<file path="config.mk">
export PLATFORM = asap7
export DESIGN_NAME = receptor
export DESIGN_NICKNAME = d
export VERILOG_FILES = /design/src/rtl/receptor_pkg.sv /design/src/rtl/receptor_byte_unstriping.sv /design/src/rtl/receptor.sv
export SDC_FILE = /design/constraint.sdc
export NUM_CORES = 1
export LEC_CHECK = 0
export ABC_AREA = 1
export BUFFER_PORTS_ARGS = -buffer_cell BUFx2_ASAP7_75t_R
export CORE_AREA = 1 1 11.7 17.2
export CORNER = TC
export DETAILED_ROUTE_END_ITERATION = 10
export DIE_AREA = 0 0 12.7 18.2
export GPL_TIMING_DRIVEN = 0
export HOLD_SLACK_MARGIN = 15.0
export PLACE_DENSITY = 0.68
export SYNTH_ARGS = -nofsm -noshare
export SYNTH_HDL_FRONTEND = slang
export SYNTH_SLANG_ARGS = --single-unit
</file>
<file path="constraint.sdc">
# times in ps, capacitances in fF
create_clock -name clk -period 480 [get_ports clk]
set_clock_uncertainty 15 [all_clocks]
set_input_delay 24 -clock clk [delete_from_list [all_inputs] [get_ports clk]]
set_output_delay 24 -clock clk [all_outputs]
set_load 2 [all_outputs]
</file>
<file path="src/rtl/receptor_pkg.sv">
// Shared definitions for the receptor receive path.
//   NUM_LANES   : number of physical lanes striped per word (4).
//   DK_*        : control_dk classification codes. They match the transmit mux's encoding.
//   rx_state_e  : classifier FSM states.
package receptor_pkg;

  localparam int unsigned NUM_LANES = 4;

  localparam int unsigned DK_DATA = 0;
  localparam int unsigned DK_COM  = 1;
  localparam int unsigned DK_SKP  = 2;
  localparam int unsigned DK_STP  = 3;
  localparam int unsigned DK_SDP  = 4;
  localparam int unsigned DK_END  = 5;
  localparam int unsigned DK_EDB  = 6;
  localparam int unsigned DK_FTS  = 7;
  localparam int unsigned DK_IDLE = 8;

  typedef enum logic [1:0] {
    StUnaligned,
    StAligned,
    StInPkt
  } rx_state_e;

endpackage

</file>
<file path="src/rtl/receptor_byte_unstriping.sv">
// Lane word holding register and byte drain.
// A captured word is drained one byte per enabled clock, lane 0 first. A word that arrives
// while bytes are still pending replaces them and raises a one-cycle overrun pulse.
// A word that arrives on the same edge as the last byte drains is back-to-back, not overrun.
//   clk_i, rst_ni  : clock, asynchronous active-low reset
//   enb_i          : enable; low freezes all state, overrun_o goes 0 on the next edge
//   lanes_i        : lane k byte in slice [k]
//   lanes_valid_i  : strobe, lanes_i holds a new word
//   byte_o         : byte currently at the head of the buffer
//   byte_valid_o   : buffer holds an undrained byte
//   overrun_o      : registered pulse, pending bytes were dropped
module receptor_byte_unstriping
  import receptor_pkg::*;
#(
  parameter int unsigned DATA_W = 8
) (
  input  logic                                clk_i,
  input  logic                                rst_ni,
  input  logic                                enb_i,
  input  logic [NUM_LANES-1:0][DATA_W-1:0]    lanes_i,
  input  logic                                lanes_valid_i,
  output logic [DATA_W-1:0]                   byte_o,
  output logic                                byte_valid_o,
  output logic                                overrun_o
);

  logic [NUM_LANES-1:0][DATA_W-1:0] hold_q, hold_d;
  logic [1:0]                       cnt_q, cnt_d;
  logic                             full_q, full_d;
  logic                             overrun_q, overrun_d;
  logic                             last;

  assign last = (cnt_q == 2'(NUM_LANES - 1));

  always_comb begin
    hold_d    = hold_q;
    cnt_d     = cnt_q;
    full_d    = full_q;
    overrun_d = 1'b0;
    if (enb_i) begin
      if (lanes_valid_i) begin
        hold_d    = lanes_i;
        cnt_d     = '0;
        full_d    = 1'b1;
        // The last byte leaves on this same edge, so only earlier slots count as lost.
        overrun_d = full_q && !last;
      end else if (full_q) begin
        cnt_d = cnt_q + 2'd1;
        if (last) begin
          full_d = 1'b0;
        end
      end
    end
  end

  always_ff @(posedge clk_i or negedge rst_ni) begin
    if (!rst_ni) begin
      hold_q    <= '0;
      cnt_q     <= '0;
      full_q    <= 1'b0;
      overrun_q <= 1'b0;
    end else begin
      hold_q    <= hold_d;
      cnt_q     <= cnt_d;
      full_q    <= full_d;
      overrun_q <= overrun_d;
    end
  end

  assign byte_o       = hold_q[cnt_q];
  assign byte_valid_o = full_q;
  assign overrun_o    = overrun_q;

endmodule

</file>
<file path="src/rtl/receptor.sv">
// 4-lane receive path. Un-stripes lane words into a byte stream, then aligns on COM and
// classifies each byte (control_dk) while tracking STP/SDP ... END/EDB packet framing.
// Optional build macro: RX_SKP_PASS_EN forwards SKP outside packets (dk=2) rather than
// dropping it.
//   clk, rst           : clock, asynchronous active-low reset
//   enb                : enable; low freezes state, rx_ValidS and pulses read 0
//   rx_lane0..3        : lane bytes, rx_lanes_valid strobes a new word
//   com .. idle        : control symbol codes (quasi-static)
//   rx_DataS/ValidS    : un-striped byte and its valid
//   rx_control_dk      : classification of rx_DataS
//   rx_aligned         : COM has been seen since reset
//   rx_pkt_start/end/bad, rx_overrun : one-cycle pulses
module receptor
  import receptor_pkg::*;
#(
  parameter int unsigned DATA_W = 8,
  parameter int unsigned CTRL_W = 4
) (
  input  logic              clk,
  input  logic              rst,
  input  logic              enb,
  input  logic [DATA_W-1:0] rx_lane0,
  input  logic [DATA_W-1:0] rx_lane1,
  input  logic [DATA_W-1:0] rx_lane2,
  input  logic [DATA_W-1:0] rx_lane3,
  input  logic              rx_lanes_valid,
  input  logic [DATA_W-1:0] com,
  input  logic [DATA_W-1:0] skp,
  input  logic [DATA_W-1:0] stp,
  input  logic [DATA_W-1:0] sdp,
  input  logic [DATA_W-1:0] end_ok,
  input  logic [DATA_W-1:0] edb,
  input  logic [DATA_W-1:0] fts,
  input  logic [DATA_W-1:0] idle,
  output logic [DATA_W-1:0] rx_DataS,
  output logic              rx_ValidS,
  output logic [CTRL_W-1:0] rx_control_dk,
  output logic              rx_aligned,
  output logic              rx_pkt_start,
  output logic              rx_pkt_end,
  output logic              rx_pkt_bad,
  output logic              rx_overrun
);

  logic [NUM_LANES-1:0][DATA_W-1:0] lanes;
  logic [DATA_W-1:0]                in_byte;
  logic                             in_valid;
  logic [CTRL_W-1:0]                code_dk;

  rx_state_e         state_q, state_d;
  logic [DATA_W-1:0] data_q, data_d;
  logic [CTRL_W-1:0] dk_q, dk_d;
  logic              valid_q, valid_d;
  logic              start_q, start_d;
  logic              end_q, end_d;
  logic              bad_q, bad_d;

  assign lanes = {rx_lane3, rx_lane2, rx_lane1, rx_lane0};

  receptor_byte_unstriping #(
    .DATA_W (DATA_W)
  ) u_unstripe (
    .clk_i         (clk),
    .rst_ni        (rst),
    .enb_i         (enb),
    .lanes_i       (lanes),
    .lanes_valid_i (rx_lanes_valid),
    .byte_o        (in_byte),
    .byte_valid_o  (in_valid),
    .overrun_o     (rx_overrun)
  );

  // Full-table lookup; priority order makes the lower dk win when codes collide.
  always_comb begin
    code_dk = CTRL_W'(DK_DATA);
    if      (in_byte == com)    code_dk = CTRL_W'(DK_COM);
    else if (in_byte == skp)    code_dk = CTRL_W'(DK_SKP);
    else if (in_byte == stp)    code_dk = CTRL_W'(DK_STP);
    else if (in_byte == sdp)    code_dk = CTRL_W'(DK_SDP);
    else if (in_byte == end_ok) code_dk = CTRL_W'(DK_END);
    else if (in_byte == edb)    code_dk = CTRL_W'(DK_EDB);
    else if (in_byte == fts)    code_dk = CTRL_W'(DK_FTS);
    else if (in_byte == idle)   code_dk = CTRL_W'(DK_IDLE);
  end

  always_comb begin
    state_d = state_q;
    data_d  = data_q;
    dk_d    = dk_q;
    valid_d = 1'b0;
    start_d = 1'b0;
    end_d   = 1'b0;
    bad_d   = 1'b0;
    if (enb && in_valid) begin
      case (state_q)
        StUnaligned: begin
          if (in_byte == com) begin
            state_d = StAligned;
            valid_d = 1'b1;
            data_d  = in_byte;
            dk_d    = CTRL_W'(DK_COM);
          end
        end
        StAligned: begin
          if (code_dk == CTRL_W'(DK_SKP)) begin
`ifdef RX_SKP_PASS_EN
            valid_d = 1'b1;
            data_d  = in_byte;
            dk_d    = code_dk;
`endif
          end else begin
            valid_d = 1'b1;
            data_d  = in_byte;
            dk_d    = code_dk;
            if (code_dk == CTRL_W'(DK_STP) || code_dk == CTRL_W'(DK_SDP)) begin
              state_d = StInPkt;
              start_d = 1'b1;
            end
          end
        end
        StInPkt: begin
          // Inside a packet only the terminators are control symbols.
          valid_d = 1'b1;
          data_d  = in_byte;
          dk_d    = CTRL_W'(DK_DATA);
          if (in_byte == end_ok) begin
            state_d = StAligned;
            dk_d    = CTRL_W'(DK_END);
            end_d   = 1'b1;
          end else if (in_byte == edb) begin
            state_d = StAligned;
            dk_d    = CTRL_W'(DK_EDB);
            end_d   = 1'b1;
            bad_d   = 1'b1;
          end
        end
        default: state_d = StUnaligned;
      endcase
    end
  end

  always_ff @(posedge clk or negedge rst) begin
    if (!rst) begin
      state_q <= StUnaligned;
      data_q  <= '0;
      dk_q    <= '0;
      valid_q <= 1'b0;
      start_q <= 1'b0;
      end_q   <= 1'b0;
      bad_q   <= 1'b0;
    end else begin
      state_q <= state_d;
      data_q  <= data_d;
      dk_q    <= dk_d;
      valid_q <= valid_d;
      start_q <= start_d;
      end_q   <= end_d;
      bad_q   <= bad_d;
    end
  end

  assign rx_DataS      = data_q;
  assign rx_control_dk = dk_q;
  assign rx_ValidS     = valid_q;
  assign rx_pkt_start  = start_q;
  assign rx_pkt_end    = end_q;
  assign rx_pkt_bad    = bad_q;
  assign rx_aligned    = (state_q != StUnaligned);

endmodule
</file>
==> results.yml, run 1 <==
clock_tree:
  cts_buffer_depth: 2
  cts_buffers: 5
  cts_tree: "done"
  clkSlewWorstSetupHoldPaths_ps: 33
  cts_root_buf: "BUFx4"
  clock-sinks: 54
  h-tree-depth: 2
  clkLatencyLatePin_ps: 61
drt:
  drcViolationCount: 0
  routed_wl_mm: 1.76
  drt_iter0_drc: 51
  dr_total_vias: 5837
  wl_m2_um: 529
  routedWlPerCell_um: 1.72
  viasPerCell: 5.70
  dr_wl_m4_um: 125
  dr_wl_m3_mm: 1.01
  postRouteAntennaNets: 0
  drt_pass1_iterations: 4
floorplanning:
  std_cell_rows: 59
  ios: 118
  start_util: 0.443
  die_y_um: 18.2
  fp.dieArea_um2: 231
  fp.dieW_um: 12.7
  core_area_um2: 169
timing:
  slew_viol_final: 0
  slew_headroom: 0.0531
  hold_viol: 4
  rsz0062_at_grt: "false"
  tightest_slew_ps: 303
  setup_viol: 0
  setup_slack_ps: 14.5
  holdWs_ps: -6.59
  min_period_over_period: 0.970
  max_freq_mhz: 2150
  finalCriticalPeriod_ps: 465
worst_setup_path:
  cp_num_buf_inv: 4
  critPathSlowestCell: "DFFASRHQNx1"
  cp.arrival_ps: 494
  start_kind: "flip-flop"
  worst-setup-path-type: "flip-flop to flip-flop"
  worst_ep_required_time_ps: 509
  end_kind: "flip-flop"
  path_max_fanout: 10
  critical_path.top_delay_family: "simple AND/OR/NAND/NOR gates"
  cp_cell_sequence: "BUFx6f > BUFx6f > NOR2x1 > OAI21x1 > NAND2x2 > BUFx6f > XNOR2x2 > NAND2x1 > NOR3x1 > NAND2x2 > NAND2x2 > NAND2x2 > AOI21x1 > OAI21x1 > BUFx6f > NAND3x1 > NAND2x2"
  slowest_delay_ps: 65
  critPathMostFrequentCell: "NAND2x2"
placement:
  io_buffers: 117
  dp_slack_ps: -22.4
  hpwl_mm: 1.39
  dpl_cell_area_um2: 89.4
  place_congestion: 0.535
grt:
  track_usage: 0.0959
  grt_remaining_overflow: 0
  grt_max_degree: 55
  grt_pass1_vias: 6089
  grt_pass1_wl_mm: 2.83
layout:
  final_nets: 1006
  drive_above_1_share: 0.449
  final_common_cell: "BUFx2"
  areaGrowthSynthToFinish_pct: 35.5
  final_cell_mix: "BUFx2 (248), NOR2x1 (104), INVx1 (72)"
  design_area_um2: 102
  n_antenna_cell: 0
  finish.utilization: 0.600
power_and_ir_drop:
  max-vdd-ir-drop_mv: 4.34
  powerDensity_nw_per_um2: 6590
  p_leak_nw: 73.8
yosys:
  ys_seq_area_frac: 0.273
  synthesis.area_um2: 75.1
  synth.distinct_cells: 30
  ys_warn_count: 1
  synth_top_cell_by_area: "DFFASRHQNx1"
  synth_top_area_share: 0.273
  netlist_top_cells_area: "DFFASRHQNx1 (27%), NOR2x1 (12%), OAI21x1 (9.0%)"
  postSynthCellCount: 582
  postSynthAreaPerCell_um2: 0.129
  yosys_register_bits: 54
worst_hold_path:
  min_path_type: "input pin to asynchronous set/reset pin"
run:
  max_cap_viol_count: 0
status:
  violations: "negative hold slack"
  status: "complete, but fails checks"
==> flip-flops by register name (all words and copies together) (netlist names) <==
register                 count
rx_control_dk                4
rx_pkt_bad                   1
u_unstripe.byte_valid_o      1
rx_pkt_end                   1
rx_DataS                     8
u_unstripe.hold_q           32
state_q                      2
u_unstripe.overrun_o         1
rx_pkt_start                 1
rx_ValidS                    1
u_unstripe.cnt_q             2
==> per-layer routing <==
| metal | up-vias | share of wire | global-route usage |
|---|---|---|---|
| M7 | - | 0 | 0 |
| M6 | 0 | 0 | 0 |
| M5 | 0 | 0.053 | 0.0341 |
| M4 | 61 | 0.071 | 0.0222 |
| M3 | 283 | 0.57 | 0.236 |
| M2 | 3092 | 0.30 | 0.167 |
| M1 | 2401 | - | - |
==> synthesized netlist by cell type (all sizes together) <==
library cell  instances
NAND2                75
AND2                 19
NOR2                110
XNOR2                25
AOI21                14
DFFASRHQN            54
AO21                 36
BUF                  21
NAND3                28
NOR3                  2
INV                  76
OAI21                58
AO32                  1
AND4                  4
TIEHI                 1
XOR2                 40
AND3                 18
==> logic make-up (layout without fill, tap and decap cells) <==
group | after synthesis | count (layout) | share of synthesized area
xor+xnor | 65 | 65 | 0.139
simple gates | 256 | 257 | 0.354
other cells | 1 | 54 | 0.000583
flops | 54 | 54 | 0.273
buf+inv | 97 | 367 | 0.0775
compound gates | 109 | 109 | 0.155
==> through the flow <==
stage / power (mW) / hold slack [ps] / instances / TNS (ps)
floorplan: 0.490 / -12.2 / 635 / 0
global placement: 0.550 / 33.5 / 870 / -185
detailed placement: 0.555 / 33.8 / 870 / -210
CTS: 0.668 / 15.2 / 1017 / 0
global route: 0.696 / 18.2 / 1024 / 0
finish: 0.671 / -6.59 / 1024 / 0
==> repair_timing <==
action                                  CTS  global route
hold endpoints to repair                 89             0
hold buffers                            124             0
pin swaps                                 7             4
cloned                                    2             0
resized for setup                         5             2
setup buffers                            14             7
endpoints found under the setup margin   11            13
==> report_power, final <==
part           internal, mW  switching (mW)
Combinational         0.207           0.235
Clock                0.0294          0.0443
Sequential            0.138          0.0168
Total                 0.375           0.296
==> path summary, 6_finish.rpt <==
kind                                     start                       to  slack, ps  depth (start not counted)
min                                        rst              rx_DataS[5]         -7                          2
max in group asynchronous                  rst              rx_DataS[4]        372                          3
max                        u_unstripe.cnt_q[0]              rx_DataS[4]         15                         17
min reg2reg                        rx_DataS[1]              rx_DataS[1]         51                          3
max reg2reg                u_unstripe.cnt_q[0]              rx_DataS[4]         15                         17
min in group clk                           enb  u_unstripe.byte_valid_o         17                          5
==> layout make-up <==
cell class,count,area (µm²)
Buffer,21,2.43
Clock buffer,6,0.714
Clock inverter,1,0.117
Fill cell,923,67.7
Inverter,76,3.47
Multi-Input combinational cell,431,48.9
Sequential cell,54,20.5
Tap cell,118,3.44
Tie cell,54,2.36
Timing Repair Buffer,263,19.8
Power figures use the tool's default switching activity.
==> run 2, diff against run 1 <==
--- a/config.mk
+++ b/config.mk
@@ -7,13 +7,13 @@
 export LEC_CHECK = 0
 export ABC_AREA = 1
 export BUFFER_PORTS_ARGS = -buffer_cell BUFx2_ASAP7_75t_R
-export CORE_AREA = 1 1 11.7 17.2
+export CORE_AREA = 1 1 10.5 15.4
 export CORNER = TC
 export DETAILED_ROUTE_END_ITERATION = 10
-export DIE_AREA = 0 0 12.7 18.2
+export DIE_AREA = 0 0 11.5 16.4
 export GPL_TIMING_DRIVEN = 0
 export HOLD_SLACK_MARGIN = 15.0
-export PLACE_DENSITY = 0.68
+export PLACE_DENSITY = 0.82
 export SYNTH_ARGS = -nofsm -noshare
 export SYNTH_HDL_FRONTEND = slang
 export SYNTH_SLANG_ARGS = --single-unit
==> run 2 against run 1 <==
Compared with the run above:
- the flow finishes with violations (negative setup slack)
- largest cell class unchanged
- sequential share of layout area fell by 1.1 points
- cell area rose by 5.5%
- routed wire length rose by 15%
- clock power barely moved
- global-route usage rose by 2.4 points
==> results.yml, run 2 (synthesis gave the netlist of run 1 again) <==
status:
  status: "complete, but fails checks"
  violations: "negative setup slack"
clock_tree:
  clkSlewWorstSetupHoldPaths_ps: 35
  cts_root_buf: "BUFx4"
  cts_buffer_depth: 2
  cts_buffers: 5
  clock-sinks: 54
  h-tree-depth: 2
  clkLatencyLatePin_ps: 63
  cts_tree: "done"
run:
  max_cap_viol_count: 0
timing:
  rsz0062_at_grt: "true"
  slew_headroom: 0.389
  setup_slack_ps: -0.553
  setup_viol: 1
  holdWs_ps: 18.9
  hold_viol: 0
  max_freq_mhz: 2080
  min_period_over_period: 1.00
  slew_viol_final: 0
  finalCriticalPeriod_ps: 481
  tightest_slew_ps: 196
power_and_ir_drop:
  p_leak_nw: 82.5
  finalPower_uw: 727
  max-vdd-ir-drop_mv: 3.24
  power_frac_comb: 0.683
  pwr-share-seq: 0.215
  swShare: 0.450
  internal_power_uw: 400
  p_clk_frac: 0.102
  powerDensity_nw_per_um2: 6770
  power.switching_uw: 327
grt:
  grt_max_degree: 40
  track_usage: 0.120
  grt_pass1_wl_mm: 2.87
  grt_pass1_vias: 6147
  grt_remaining_overflow: 0
worst_hold_path:
  min_from: "edb[3]"
  min_path_type: "input pin to flip-flop"
  min_path_cells: 6
placement:
  place_congestion: 0.560
  dp_slack_ps: -23.6
  hpwl_mm: 1.35
  io_buffers: 117
worst_setup_path:
  worst-setup-path-type: "flip-flop to flip-flop"
  crit_start: "u_unstripe.cnt_q[0]"
  worst_ep_required_time_ps: 510
  critical_path.top_delay_family: "buffers and inverters"
  slowest_delay_ps: 66
  r2r_setup_slack_ps: -0.6
  path_max_fanout: 7
  r2r-start: "u_unstripe.cnt_q[0]"
  cp_num_buf_inv: 7
  cp.arrival_ps: 511
  end_kind: "flip-flop"
  critPathMostFrequentCell: "OAI21x1"
  path_depth: 20
  start_kind: "flip-flop"
  critPathSlowestCell: "DFFASRHQNx1"
  worst-r2r-cell-count: 20
  cp_cell_sequence: "BUFx6f > INVx8 > BUFx12f > BUFx2 > BUFx3 > NOR2x1 > OAI21x1 > NAND3x1 > NAND2x1 > NOR2x1 > NAND2x1 > INVx2 > NAND2x2 > OAI21x1 > AOI21x1 > OAI21x1 > AOI21x1 > BUFx3 > OAI21x1 > NAND2x2"
layout:
  final_common_cell: "BUFx2"
  final_nets: 1059
  n_antenna_cell: 0
  drive_above_1_share: 0.491
  largest-register: "u_unstripe.hold_q"
  final_cell_mix: "BUFx2 (252), NOR2x1 (99), INVx1 (71)"
  areaGrowthSynthToFinish_pct: 43.0
  largest_register_ffs: 32
drt:
  viasPerCell: 6.04
  routed_wl_mm: 2.02
  drt_iter0_drc: 70
  routedWlPerCell_um: 1.89
  dr_total_vias: 6435
  drcViolationCount: 0
  drt_pass1_iterations: 4
  postRouteAntennaNets: 0
floorplanning:
  core_area_um2: 135
  fp.dieArea_um2: 189
  start_util: 0.555
  fp.dieW_um: 11.5
  ios: 118
  std_cell_rows: 53
  die_y_um: 16.4
run 2: worst min-delay path: cells and delay by family:
| family | cells | cell delay, ps |
|---|---|---|
| buffers and inverters | 1 | 17 |
| AO/OA/AOI/OAI | 1 | 8 |
| AND/OR/NAND/NOR | 4 | 64 |
run 2: worst paths after layout:
| kind | endpoint |
|---|---|
| setup reg to reg | rx_DataS[4] |
| min in group asynchronous | u_unstripe.hold_q[21] |
| hold / removal | rx_pkt_bad |
| setup / recovery | rx_DataS[4] |
| hold reg to reg | rx_control_dk[1] |
| max in group asynchronous | state_q[1] |
run 2: per-stage QoR:
stage          area (µm²)  instances  setup TNS, ps   util
2_1_floorplan        77.4        635              0      -
3_3_place_gp         89.0        858           -161  0.658
3_5_place_dp         89.0        858           -230  0.658
4_1_cts               101       1006              0  0.743
5_1_grt               107       1066          -80.6  0.794
6_report              107       1066         -0.553  0.794
run 2: repair_timing:
action,CTS,global route
hold buffers,127,0
hold endpoints to repair,89,0
setup endpoints to repair,11,12
gates cloned,1,3
pin swaps,5,38
setup buffers,12,57
gates resized for setup,4,20
run 2: layer usage:
| layer | track usage | up-vias | routed length, µm |
|---|---|---|---|
| M1 | - | 2505 | - |
| M2 | 0.200 | 3395 | 529 |
| M3 | 0.305 | 440 | 1210 |
| M4 | 0.0271 | 95 | 184 |
| M5 | 0.0417 | 0 | 96 |
| M6 | 0 | 0 | 0 |
| M7 | 0 | - | 0 |
run 2: power groups by stage:
stage / registers [mW] / logic, mW / clock network, mW
floorplan: 0.157 / 0.333 / 0
global placement: 0.159 / 0.388 / 0
detailed placement: 0.160 / 0.394 / 0
CTS: 0.155 / 0.433 / 0.0749
global route: 0.158 / 0.513 / 0.0781
finish: 0.156 / 0.497 / 0.0739
run 2: cell type report:
type | count | area [µm²]
plain buffers | 21 | 2.70
inverters | 76 | 3.51
tie cells | 54 | 2.36
repair buffers | 315 | 24.5
flip-flops and latches | 54 | 20.5
clock inverters | 3 | 0.350
well taps | 106 | 3.09
clock buffers | 5 | 0.510
multi-input cells | 432 | 49.9
fillers | 535 | 27.9
